$ cat src/rtl/logic_gates_bist.sv
// -----------------------------------------------------------------------------
// logic_gates_bist
//   Built-in self-test engine for the two-input logic-gate block. A run walks
//   {a,b} through 00, 01, 10, 11 (optionally several sweeps), holds each
//   combination for SETTLE_CYCLES cycles, then samples the eight gate responses
//   and compares them with internally generated expected values.
//
// Ports:
//   clk, rst        rising-edge clock, asynchronous active-high reset
//   start           run request, only honoured while idle
//   a, b            stimulus driven into the gate block
//   and_out..xnor_out  gate responses fed back for checking
//   busy            high while a run is in progress
//   done            one-cycle pulse at the end of a run
//   pass            last run had no mismatch; held until the next accepted start
//   fail_vec[3:0]   bit i set if combination {a,b}=i mismatched in any sweep
//   err_mask[7:0]   sticky OR of mismatching outputs
//                   ([7]and [6]or [5]not_a [4]not_b [3]nand [2]nor [1]xor [0]xnor)
//   err_count[3:0]  mismatching samples (per vector), saturating at 15
// -----------------------------------------------------------------------------
module logic_gates_bist #(
   parameter int SETTLE_CYCLES = 2,
   parameter int PASSES        = 1
) (
   input  logic       clk,
   input  logic       rst,
   input  logic       start,
   output logic       a,
   output logic       b,
   input  logic       and_out,
   input  logic       or_out,
   input  logic       not_out_a,
   input  logic       not_out_b,
   input  logic       nand_out,
   input  logic       nor_out,
   input  logic       xor_out,
   input  logic       xnor_out,
   output logic       busy,
   output logic       done,
   output logic       pass,
   output logic [3:0] fail_vec,
   output logic [7:0] err_mask,
   output logic [3:0] err_count
);

   typedef enum logic [1:0] {
      ST_IDLE   = 2'd0,
      ST_SETTLE = 2'd1,
      ST_CHECK  = 2'd2,
      ST_FINISH = 2'd3
   } state_t;

   localparam logic [3:0] SETTLE_LAST = 4'(SETTLE_CYCLES - 1);
   localparam logic [3:0] PASS_LAST   = 4'(PASSES - 1);

   // Golden gate responses, packed in err_mask bit order.
   function automatic logic [7:0] expected_gates(input logic a_v, input logic b_v);
      return {a_v & b_v, a_v | b_v, ~a_v, ~b_v,
              ~(a_v & b_v), ~(a_v | b_v), a_v ^ b_v, ~(a_v ^ b_v)};
   endfunction

   state_t     state_r,      state_s;
   logic [1:0] idx_r,        idx_s;
   logic [3:0] pass_cnt_r,   pass_cnt_s;
   logic [3:0] settle_cnt_r, settle_cnt_s;
   logic       a_r,          a_s;
   logic       b_r,          b_s;
   logic       busy_r,       busy_s;
   logic       done_r,       done_s;
   logic       pass_r,       pass_s;
   logic [3:0] fail_vec_r,   fail_vec_s;
   logic [7:0] err_mask_r,   err_mask_s;
   logic [3:0] err_count_r,  err_count_s;

   logic [7:0] sample_s;
   logic [7:0] diff_s;
   logic [1:0] idx_inc_s;

   assign sample_s  = {and_out, or_out, not_out_a, not_out_b,
                       nand_out, nor_out, xor_out, xnor_out};
   assign diff_s    = sample_s ^ expected_gates(a_r, b_r);
   assign idx_inc_s = idx_r + 2'd1;

   // State and result registers; every output comes straight from a flop.
   always_ff @(posedge clk or posedge rst) begin
      if (rst) begin
         state_r      <= ST_IDLE;
         idx_r        <= 2'd0;
         pass_cnt_r   <= 4'd0;
         settle_cnt_r <= 4'd0;
         a_r          <= 1'b0;
         b_r          <= 1'b0;
         busy_r       <= 1'b0;
         done_r       <= 1'b0;
         pass_r       <= 1'b0;
         fail_vec_r   <= 4'd0;
         err_mask_r   <= 8'd0;
         err_count_r  <= 4'd0;
      end else begin
         state_r      <= state_s;
         idx_r        <= idx_s;
         pass_cnt_r   <= pass_cnt_s;
         settle_cnt_r <= settle_cnt_s;
         a_r          <= a_s;
         b_r          <= b_s;
         busy_r       <= busy_s;
         done_r       <= done_s;
         pass_r       <= pass_s;
         fail_vec_r   <= fail_vec_s;
         err_mask_r   <= err_mask_s;
         err_count_r  <= err_count_s;
      end
   end

   // Next-state and next-output logic; everything holds unless a state changes it.
   always_comb begin
      state_s      = state_r;
      idx_s        = idx_r;
      pass_cnt_s   = pass_cnt_r;
      settle_cnt_s = settle_cnt_r;
      a_s          = a_r;
      b_s          = b_r;
      busy_s       = busy_r;
      done_s       = 1'b0;
      pass_s       = pass_r;
      fail_vec_s   = fail_vec_r;
      err_mask_s   = err_mask_r;
      err_count_s  = err_count_r;

      case (state_r)
         ST_IDLE: begin
            if (start) begin
               idx_s        = 2'd0;
               pass_cnt_s   = 4'd0;
               settle_cnt_s = 4'd0;
               a_s          = 1'b0;
               b_s          = 1'b0;
               busy_s       = 1'b1;
               pass_s       = 1'b0;
               fail_vec_s   = 4'd0;
               err_mask_s   = 8'd0;
               err_count_s  = 4'd0;
               state_s      = ST_SETTLE;
            end else begin
               state_s = ST_IDLE;
            end
         end

         ST_SETTLE: begin
            settle_cnt_s = settle_cnt_r + 4'd1;
            if (settle_cnt_r == SETTLE_LAST) begin
               state_s = ST_CHECK;
            end else begin
               state_s = ST_SETTLE;
            end
         end

         ST_CHECK: begin
            // Record this vector's mismatches, counting the vector once.
            if (diff_s != 8'd0) begin
               err_mask_s        = err_mask_r | diff_s;
               fail_vec_s[idx_r] = 1'b1;
               if (err_count_r != 4'd15) begin
                  err_count_s = err_count_r + 4'd1;
               end else begin
                  err_count_s = err_count_r;
               end
            end else begin
               err_mask_s = err_mask_r;
            end

            if (idx_r != 2'd3) begin
               idx_s        = idx_inc_s;
               a_s          = idx_inc_s[1];
               b_s          = idx_inc_s[0];
               settle_cnt_s = 4'd0;
               state_s      = ST_SETTLE;
            end else if (pass_cnt_r < PASS_LAST) begin
               idx_s        = 2'd0;
               a_s          = 1'b0;
               b_s          = 1'b0;
               pass_cnt_s   = pass_cnt_r + 4'd1;
               settle_cnt_s = 4'd0;
               state_s      = ST_SETTLE;
            end else begin
               state_s = ST_FINISH;
            end
         end

         ST_FINISH: begin
            // err_count already includes the final vector's result here.
            busy_s  = 1'b0;
            done_s  = 1'b1;
            pass_s  = (err_count_r == 4'd0);
            a_s     = 1'b0;
            b_s     = 1'b0;
            state_s = ST_IDLE;
         end

         default: begin
            state_s = ST_IDLE;
            busy_s  = 1'b0;
            a_s     = 1'b0;
            b_s     = 1'b0;
         end
      endcase
   end

   assign a         = a_r;
   assign b         = b_r;
   assign busy      = busy_r;
   assign done      = done_r;
   assign pass      = pass_r;
   assign fail_vec  = fail_vec_r;
   assign err_mask  = err_mask_r;
   assign err_count = err_count_r;

endmodule

$ cat config.mk
export PLATFORM = ihp-sg13g2
export DESIGN_NAME = logic_gates_bist
export DESIGN_NICKNAME = d
export VERILOG_FILES = /design/src/rtl/logic_gates_bist.sv
export SDC_FILE = /design/constraint.sdc
export NUM_CORES = 1
export LEC_CHECK = 0
export BUFFER_PORTS_ARGS = -buffer_cell sg13g2_buf_2
export CORE_MARGIN = 20
export CORE_UTILIZATION = 49
export CTS_CLUSTER_SIZE = 8
export DETAILED_ROUTE_END_ITERATION = 6
export PLACE_DENSITY = 0.77
export SETUP_SLACK_MARGIN = 0.02
export SYNTH_ARGS = -nofsm -noshare
export SYNTH_HDL_FRONTEND = slang
export SYNTH_SLANG_ARGS = --single-unit
export TNS_END_PERCENT = 1
$ cat constraint.sdc
create_clock -name clk -period 1.1 [get_ports clk]
set_input_delay 0 -clock clk [delete_from_list [all_inputs] [get_ports clk]]
set_output_delay 0 -clock clk [all_outputs]
set_load 0.03 [all_outputs]
==> metrics.txt, run 1 <==
antenna violations before repair=0; Hold Crit Start=start; full die area=0.0129 mm^2; Max Slew Vio Count=0; routed wl Metal4=200 um; fin worst setup slack=-64.6 ps; hold-critical path depth=3; Fmax=0.859 GHz; CP top delay family=buffers and inverters; register area share after synthesis=53.7%; internal reg-to-reg setup slack=-60 ps; status=complete, but fails checks; final count of negative-setup-slack endpoints=11; #FFs+latches synth=29; cts hold-fix bufs=0; crit path DAT=1250 ps; 1st-iter DRT viols=160; CTS tree=built; cells on worst reg2reg path=8; grt peak-use layer=Metal2; fin crit period=1160 ps; Max Buffers Root-to-Sink=2; Post-Syn Nets=166; Worst Path Buf+Inv=3; Slew headroom=90.3%; chip width=113 um; total track usage=6.09%; # rows=18; net count reported at finish=228; Clock Sinks=29; grt ovf=0; GR Util Metal3=7.93%; Metal2 Wirelength=3110 um; DR WL Metal3=1980 um; worst reg2reg startpoint=b; Crit Path Category=reg2reg; HPWL after detailed placement=4050 um; synth warn=1; Syn Inst Count=155; Die Y=113 um; CP endpoint kind=register; vias after detailed routing=1281; Area Growth Syn to Fin=22.0%; Final Hold Viols=0; Critical Path Fanout Max=6; post-synth cell types=26; Residual DRC=0; Starting Density=53.3%; Synth Cell Area=0.00265 mm^2; H-tree depth=3; slowest cell delay on critical path=220 ps; required time worst endpoint=1190 ps; worst slack, placed=-88.7 ps; WHS Endpoint=b; pin count of the biggest net entering global routing=9; vias in the first global route=1275; max-fanout violation count=0; power after layout=3.89 mW; port bufs=31; share of cells above drive strength 1=23.1%; Worst path slowest cell=dfrbpq_2; post-route ant nets=0; Peak VDD IR=7.25 mV; routability cong.=0.474; core region area=0.00496 mm^2; measured slew at the worst slew-check pin=243 ps; tap cells=0; failing checks=setup timing; I/O pins=32; hold crit path type=in2reg; worst path cell trace=buf_1 > xor2_1 > nand3_1 > a221oi_1 > buf_2 > buf_1 > o21ai_1 > o21ai_1; via density per instance=5.80; reg2reg end=a; period utilization=106%; CTS Root Cell=buf_4; RSZ-0062 raised after global routing=yes; P_leak=128 nW; Metal4 Track Usage GR=0.0760%; Filler Cell Count=250; clk slew on worst S/H paths=40 ps; Worst Skew=3.57 ps; worst skew pair latency=220 ps; first-pass GRT wire length=8290 um; DR pass1 iterations=4; Num CTS Buffers=9; # Max-Cap Violations=0; Metal2 GRT Util=17.6%; overall routed net length=5290 um; crit path launch type=register; Pwr Density=1210 mW/mm^2; drt wl/cell=23.9 um; Fin Setup TNS=-294 ps; ant diodes=0; Mean Syn Cell Area=17.1 um^2
cell type report:
class | instances | area (um^2) | area share, %
clock inverters | 3 | 16.3 | 0.506
inverters | 8 | 43.5 | 1.35
flip-flops and latches | 29 | 1420 | 44.1
multi-input cells | 113 | 1110 | 34.3
clock buffers | 12 | 152 | 4.72
repair buffers | 56 | 483 | 15.0
kinds of logic (layout without fill, tap and decap cells):
family | count (synthesis) | in the layout | share of synthesized area, %
compound gates | 39 | 39 | 14.8
simple gates | 64 | 64 | 21.3
xor+xnor | 10 | 10 | 5.49
flops | 29 | 29 | 53.7
buf+inv | 13 | 79 | 4.66
placed cells by master (no fill, tap or decap), drive strengths merged, types with 4 or more instances in the layout:
cell / n
xnor2: 4
xor2: 6
a21o: 6
nand2: 15
buf: 68
o21ai: 19
nand3b: 5
inv: 11
a21oi: 11
nand2b: 8
dfrbpq: 29
nor2: 18
nand3: 5
worst max path at each step:
stage	start	to	slack [ps]	depth (start not counted)
after floorplan	a	err_count[3]	-30	8
after global placement	a	err_count[2]	-40	6
after detailed placement	a	fail_vec[3]	-90	6
after CTS	b	err_count[2]	-50	7
after global routing	b	a	-220	8
final	b	a	-60	8
layer usage:
layer   vias up  part of all wire [%]
Metal1      678                     -
Metal2      562                    59
Metal3       41                    37
Metal4        0                   3.8
Metal5        -                     0
synthesized netlist by cell type (all sizes together):
library cell   n  area share (%)
nor3           1            0.34
nor2          18             5.2
dfrbpq        29              54
inv            8             1.6
or3            1            0.48
nor2b          3             1.2
nand3          5             1.7
a21oi         11             3.8
buf            5             3.0
o21ai         19             6.5
nand2         15             4.1
and2           3             1.0
nor4           1            0.41
nand3b         5             2.4
a21o           6             2.9
or2            2            0.69
xnor2          4             2.2
nand4          2            0.82
xor2           6             3.3
nand2b         8             2.9
a221oi         3             1.6
power by group:
| part | internal (mW) | switching, mW | total, mW |
|---|---|---|---|
| logic | 0.497 | 0.741 | 1.24 |
| clock network | 0.337 | 0.262 | 0.599 |
| registers | 1.88 | 0.169 | 2.05 |
sequential cells by signal, indices dropped and copies added, names as in the netlist:
signal and count:
err_mask 8, err_count 4, fail_vec 4, settle_cnt_r 4, idx_r 2, state_r 2
a 1, b 1, busy 1, done 1, pass 1
tightest hold or removal path, cell delays in order:
cell and delay (ps):
buf_2 70, a21o_1 100, o21ai_1 50
stage by stage:
stage | cells | util [%] | hold slack, ps | area (um^2)
global placement | 196 | 59.6 | 257 | 2960
global route | 221 | 65.0 | 59.5 | 3230
CTS | 221 | 64.9 | 31.7 | 3220
floorplan | 155 | - | 157 | 2650
detailed placement | 196 | 59.6 | 259 | 2960
finish | 221 | 65.0 | 39.3 | 3230
what timing repair did:
| action | 4_1_cts | 5_1_grt |
|---|---|---|
| pin swaps | 13 | 1 |
| resized for setup | 2 | 2 |
| endpoints found under the setup margin | 9 | 17 |
| setup buffers | 10 | 1 |
No activity file was read; power rests on OpenSTA's default activity.
==> run 2: changes to the inputs <==
ABC_AREA = 1   (was not set)
CORE_UTILIZATION = 40   (was 49)
PLACE_DENSITY = not set   (was 0.77)
clock period = 1.5 ns   (was 1.1 ns; I/O delays follow)
==> metrics.txt, run 2 <==
RSZ-0062 raised after global routing=no; postcts setup bufs=0 (-10); measured slew at the worst slew-check pin=231 ps (-11.3 ps); Die Y=123 um (+8.1%); reg2reg end=fail_vec[1]; crit path DAT=1360 ps (+110 ps); cell mode on critical path=nand2_2; DR pass1 iterations=4 (unchanged); Metal2 Wirelength=2420 um (-22%); P_leak=220 nW (+72%); Mean Syn Cell Area=15.4 um^2 (-9.5%); Starting Density=41.9% (-11 points); slowest cell delay on critical path=260 ps (+40 ps); vias after detailed routing=1228 (-4.1%); Peak VDD IR=13.2 mV (+82%); dpl cells=213 (+8.7%); worst reg2reg startpoint=a; Max Slew Vio Count=0 (unchanged); Critical Path Fanout Max=8 (+2); worst slack, placed=152 ps (+241 ps); Area Growth Syn to Fin=16.2%; top_reg_cell synth=dfrbpq_1; #FFs+latches synth=29 (unchanged); post-synth cell types=23 (-12%); Synth Cell Area=0.00273 mm^2 (+3.3%); hold crit path type=in2reg; vias in the first global route=1244 (-2.4%); H-tree depth=3 (unchanged); I/O pins=32 (unchanged); HPWL after detailed placement=3570 um (-12%); hold-critical path depth=4 (+1); Slew headroom=90.8% (+0.45 points); Synth area leader=dfrbpq_1; port bufs=31 (unchanged); Post-Syn Nets=188 (+13%); worst skew pair latency=220 ps (about the same); top-count cell post-synth=o21ai_1; Max Buffers Root-to-Sink=2 (unchanged); WHS Endpoint=err_mask[0]; power after layout=2.49 mW (-36%); routed wl Metal4=102 um (-49%); Fmax=0.788 GHz (-8.2%); CTS Root Cell=buf_4; fin crit period=1270 ps (+105 ps); top-area cell type share of the netlist area=52.0% (-1.7 points); Post-Layout Cell Count=225 (+1.8%); # Max-Cap Violations=0 (unchanged); final count of negative-setup-slack endpoints=0 (-11); Clock Sinks=29 (unchanged); first-pass GRT wire length=7440 um (-10%); CP endpoint kind=register; drt wl/cell=20.1 um (-16%); Syn Inst Count=177 (+14%); via density per instance=5.46 (-5.8%); overall routed net length=4530 um (-14%); Cell Area, Placed=0.00302 mm^2 (+2.0%); synth warn=1 (unchanged); # rows=21 (+3); WHS=85.2 ps (+45.8 ps); fin util=48.7% (-16 points); cts hold-fix bufs=0 (unchanged); pin count of the biggest net entering global routing=9 (unchanged); period utilization=84.6% (-21 points); Fin Setup TNS=0 ps (+294 ps); DR WL Metal3=2010 um (+1.3%); total track usage=4.54% (-1.5 points); max FFs per register=8 (unchanged); routability cong.=0.517 (+9.0%); internal reg-to-reg setup slack=230 ps (+300 ps); most frequent cells in the layout=buf_2, o21ai_1, dfrbpq_1; Hold Crit Start=xnor_out; required time worst endpoint=1590 ps (+400 ps); Crit Path Category=reg2reg; Final Hold Viols=0 (unchanged); antenna violations before repair=0 (unchanged); share of cells above drive strength 1=28.0% (+4.9 points); ant diodes=0 (unchanged); commonest non-fill, non-tap cell in the layout=buf_2; status=complete, no violations; Pwr Density=784 mW/mm^2 (-35%); fin worst setup slack=231 ps (+295 ps); Synth area leaders=dfrbpq_1, o21ai_1, nand2_1; design area=0.00318 mm^2 (-1.6%); cells on worst reg2reg path=9 (+1); chip width=123 um (+8.1%); max-fanout violation count=0 (unchanged); Worst path slowest cell=dfrbpq_1; 1st-iter DRT viols=44 (-73%); Residual DRC=0 (unchanged); tap cells=0 (unchanged); net count reported at finish=235 (+3.1%); clk slew on worst S/H paths=40 ps (about the same); post-route ant nets=0 (unchanged); grt ovf=0 (unchanged); register area share after synthesis=52.0% (-1.7 points); Worst Skew=5.08 ps (+1.50 ps); Num CTS Buffers=9 (unchanged); crit path launch type=register; Synth top cells by count=o21ai_1, dfrbpq_1, inv_1, nand2_1, nor2_1; full die area=0.0150 mm^2 (+17%); worst path cell trace=nand2_2 > xnor2_1 > nand2_1 > nor3_2 > nand2_2 > nand2_2 > buf_2 > nand2_2 > o21ai_1; CTS tree=built; core region area=0.00652 mm^2 (+31%)
-- run 2: changes by cell type after synthesis, moves of 5 or more --
cell and delta:
a21o_1 -5, a21oi_1 -6, inv_1 +16, nand2_1 +6
nand2_2 +13, o21ai_1 +12
-- run 2: metal layers --
layer / part of all wire [%] / global-route usage, % / up-vias
Metal1: - / - / 696
Metal2: 53 / 11.3 / 518
Metal3: 44 / 7.23 / 14
Metal4: 2.3 / 0.155 / 0
Metal5: 0 / 0 / -
-- run 2: worst max-delay path by stage --
stage	from	end	slack (ps)	cells after the start
6_report	a	fail_vec[1]	230	9
5_1_grt	a	fail_vec[1]	70	9
4_1_cts	a	fail_vec[1]	140	9
3_5_place_dp	a	fail_vec[1]	150	9
3_3_place_gp	a	fail_vec[2]	210	9
2_1_floorplan	a	err_mask[1]	330	9
-- run 2: cells by family (layout without fill, tap and decap cells) --
kind of cell           Yosys count  in the layout  share of synthesized area [%]
AND/OR/NAND/NOR                 74             74                           23.9
AO/OA/AOI/OAI                   38             38                           12.8
flip-flops                      29             29                           52.0
buffers and inverters           28             76                           7.04
XOR/XNOR                         8              8                           4.25
-- run 2: what timing repair did --
action,CTS,global route
hold endpoints to repair,0,0
setup endpoints to repair,0,6
gates resized for setup,0,1
-- run 2: worst max-delay path: cells and delay by family (launching register included) --
family                 cells  cell delay (ps)
AO/OA/AOI/OAI              1               40
XOR/XNOR                   1              100
buffers and inverters      1              160
flip-flops                 1              260
AND/OR/NAND/NOR            6              580
-- run 2: cell type report --
class	count	area [um^2]
fillers	398	3340
flip-flops and latches	29	1420
multi-input cells	120	1130
repair buffers	39	343
inverters	25	138
clock buffers	9	131
clock inverters	3	16.3
-- run 2: report_power, final --
part / internal, mW / switching [mW]
logic: 0.242 / 0.424
registers: 1.31 / 0.0968
clock network: 0.225 / 0.189
total: 1.78 / 0.710
==> run 3: changes to the inputs <==
clock period = 1.1 ns   (was 1.5 ns; I/O delays follow)
==> metrics.txt, run 3 (same netlist as run 2, synthesis figures left out) <==
I/O pins=32 (unchanged); period utilization=101% (+16 points); core region area=0.00652 mm^2 (unchanged); Fin Setup TNS=-6.31 ps (-6.31 ps); cells on worst reg2reg path=10 (+1); failing checks=setup timing; drt wl/cell=19.7 um (-2.3%); 1st-iter DRT viols=83 (+89%); hold crit path type=in2reg; commonest non-fill, non-tap cell in the layout=buf_2; routability cong.=0.524 (+1.4%); max-fanout violation count=0 (unchanged); tap cells=0 (unchanged); Pwr Density=1050 mW/mm^2 (+34%); Final Hold Viols=0 (unchanged); antenna violations before repair=0 (unchanged); via density per instance=5.24 (-4.1%); Max Buffers Root-to-Sink=2 (unchanged); Num CTS Buffers=9 (unchanged); Cell Area, Placed=0.00312 mm^2 (+3.3%); final count of negative-setup-slack endpoints=2 (+2); fin crit period=1110 ps (-163 ps); Worst Skew=5.52 ps (+0.441 ps); status=complete, but fails checks; CP endpoint kind=register; total track usage=4.81% (+0.27 points); internal reg-to-reg setup slack=-6 ps (-240 ps); crit path launch type=register; clk slew on worst S/H paths=40 ps (about the same); # Max-Cap Violations=0 (unchanged); Die Y=123 um (unchanged); CTS tree=built; DR pass1 iterations=4 (unchanged); reg2reg end=err_mask[1]; net count reported at finish=252 (+7.2%); WHS Endpoint=err_mask[0]; HPWL after detailed placement=3780 um (+5.7%); worst skew pair latency=220 ps (about the same); overall routed net length=4830 um (+6.8%); design area=0.00337 mm^2 (+6.2%); Hold Crit Start=xnor_out; Critical Path Fanout Max=7 (-1); Max Slew Vio Count=0 (unchanged); Register Area=0.00142 mm^2 (+0.25%); fin worst setup slack=-5.91 ps (-237 ps); vias in the first global route=1315 (+5.7%); Residual DRC=0 (unchanged); hold-critical path depth=4 (unchanged); worst reg2reg startpoint=a; H-tree depth=3 (unchanged); crit path DAT=1200 ps (-160 ps); grt ovf=0 (unchanged); area of the multi-input gates=0.00113 mm^2 (+0.64%); full die area=0.0150 mm^2 (unchanged); Starting Density=41.9% (unchanged); port bufs=31 (unchanged); Clock Sinks=29 (unchanged); share of cells above drive strength 1=28.5% (+0.46 points); Crit Path Category=reg2reg; Area Growth Syn to Fin=23.4%; RSZ-0062 raised after global routing=yes; Slew headroom=90.5% (-0.27 points); chip width=123 um (unchanged); # rows=21 (unchanged); first-pass GRT wire length=7910 um (+6.2%); CTS Root Cell=buf_4; Filler Cell Count=400 (+0.50%); ant diodes=0 (unchanged); pin count of the biggest net entering global routing=9 (unchanged); post-route ant nets=0 (unchanged); most frequent cells in the layout=buf_2, o21ai_1, inv_1, dfrbpq_1, buf_1; measured slew at the worst slew-check pin=238 ps (+6.69 ps); P_leak=208 nW (-5.5%); required time worst endpoint=1200 ps (-390 ps); Fmax=0.904 GHz (+15%); power after layout=3.55 mW (+43%); max FFs per register=8 (unchanged); WHS=91.8 ps (+6.64 ps); vias after detailed routing=1288 (+4.9%); Peak VDD IR=5.28 mV (-60%)
==> run 3: cell count changes in the layout (fill, tap and decap cells not counted), moves of 2 or more <==
cell	change
buf_1	+18
buf_8	+2
dfrbpq_1	-2
dfrbpq_2	+2
nand2_1	-2
nand2_2	+2
==> run 3: worst max-delay path, stage by stage (launching register included) <==
cell,delay (ps)
dfrbpq_2,230
xor2_1,140
nand2_1,80
nor2_2,60
nand2_2,60
nor2b_2,60
nand2_2,80
nand2_2,90
buf_1,120
nand2_2,50
o21ai_1,30
==> run 3: how the worst max path moves through the flow <==
stage / slack (ps) / endpoint / depth (start not counted) / startpoint
4_1_cts: -2 / fail_vec[0] / 8 / a
6_report: -6 / err_mask[1] / 10 / a
2_1_floorplan: 20 / err_mask[1] / 9 / a
5_1_grt: -120 / fail_vec[0] / 10 / a
3_5_place_dp: 2 / err_count[2] / 9 / a
3_3_place_gp: 30 / err_count[1] / 10 / b
==> run 3: power breakdown <==
group / switching (mW) / internal, mW
combinational: 0.621 / 0.398
clock: 0.266 / 0.347
sequential: 0.127 / 1.79
==> run 3: through the flow <==
step	utilization [%]	setup WS, ps	cells
floorplan	-	20.1	177
global route	51.8	-116	246
detailed placement	47.9	2.39	224
finish	51.8	-5.91	246
global placement	47.9	27.3	224
CTS	51.7	-1.83	246
==> run 3: what timing repair did <==
item | in CTS | in global routing
setup buffers | 6 | 0
pin swaps | 6 | 2
hold buffers | 0 | 0
resized for setup | 3 | 3
endpoints found under the setup margin | 14 | 15
==> run 3: layout make-up <==
type	instances	area share, %
inverters	25	4.09
multi-input cells	120	33.6
clock inverters	3	0.484
repair buffers	56	14.8
clock buffers	13	4.73
flip-flops and latches	29	42.2
==> run 3: per-layer routing <==
| metal | routed length [um] | GRT usage, % |
|---|---|---|
| Metal2 | 2640 | 12.2 |
| Metal4 | 98 | 0 |
| Metal5 | 0 | 0 |
| Metal3 | 2090 | 7.60 |
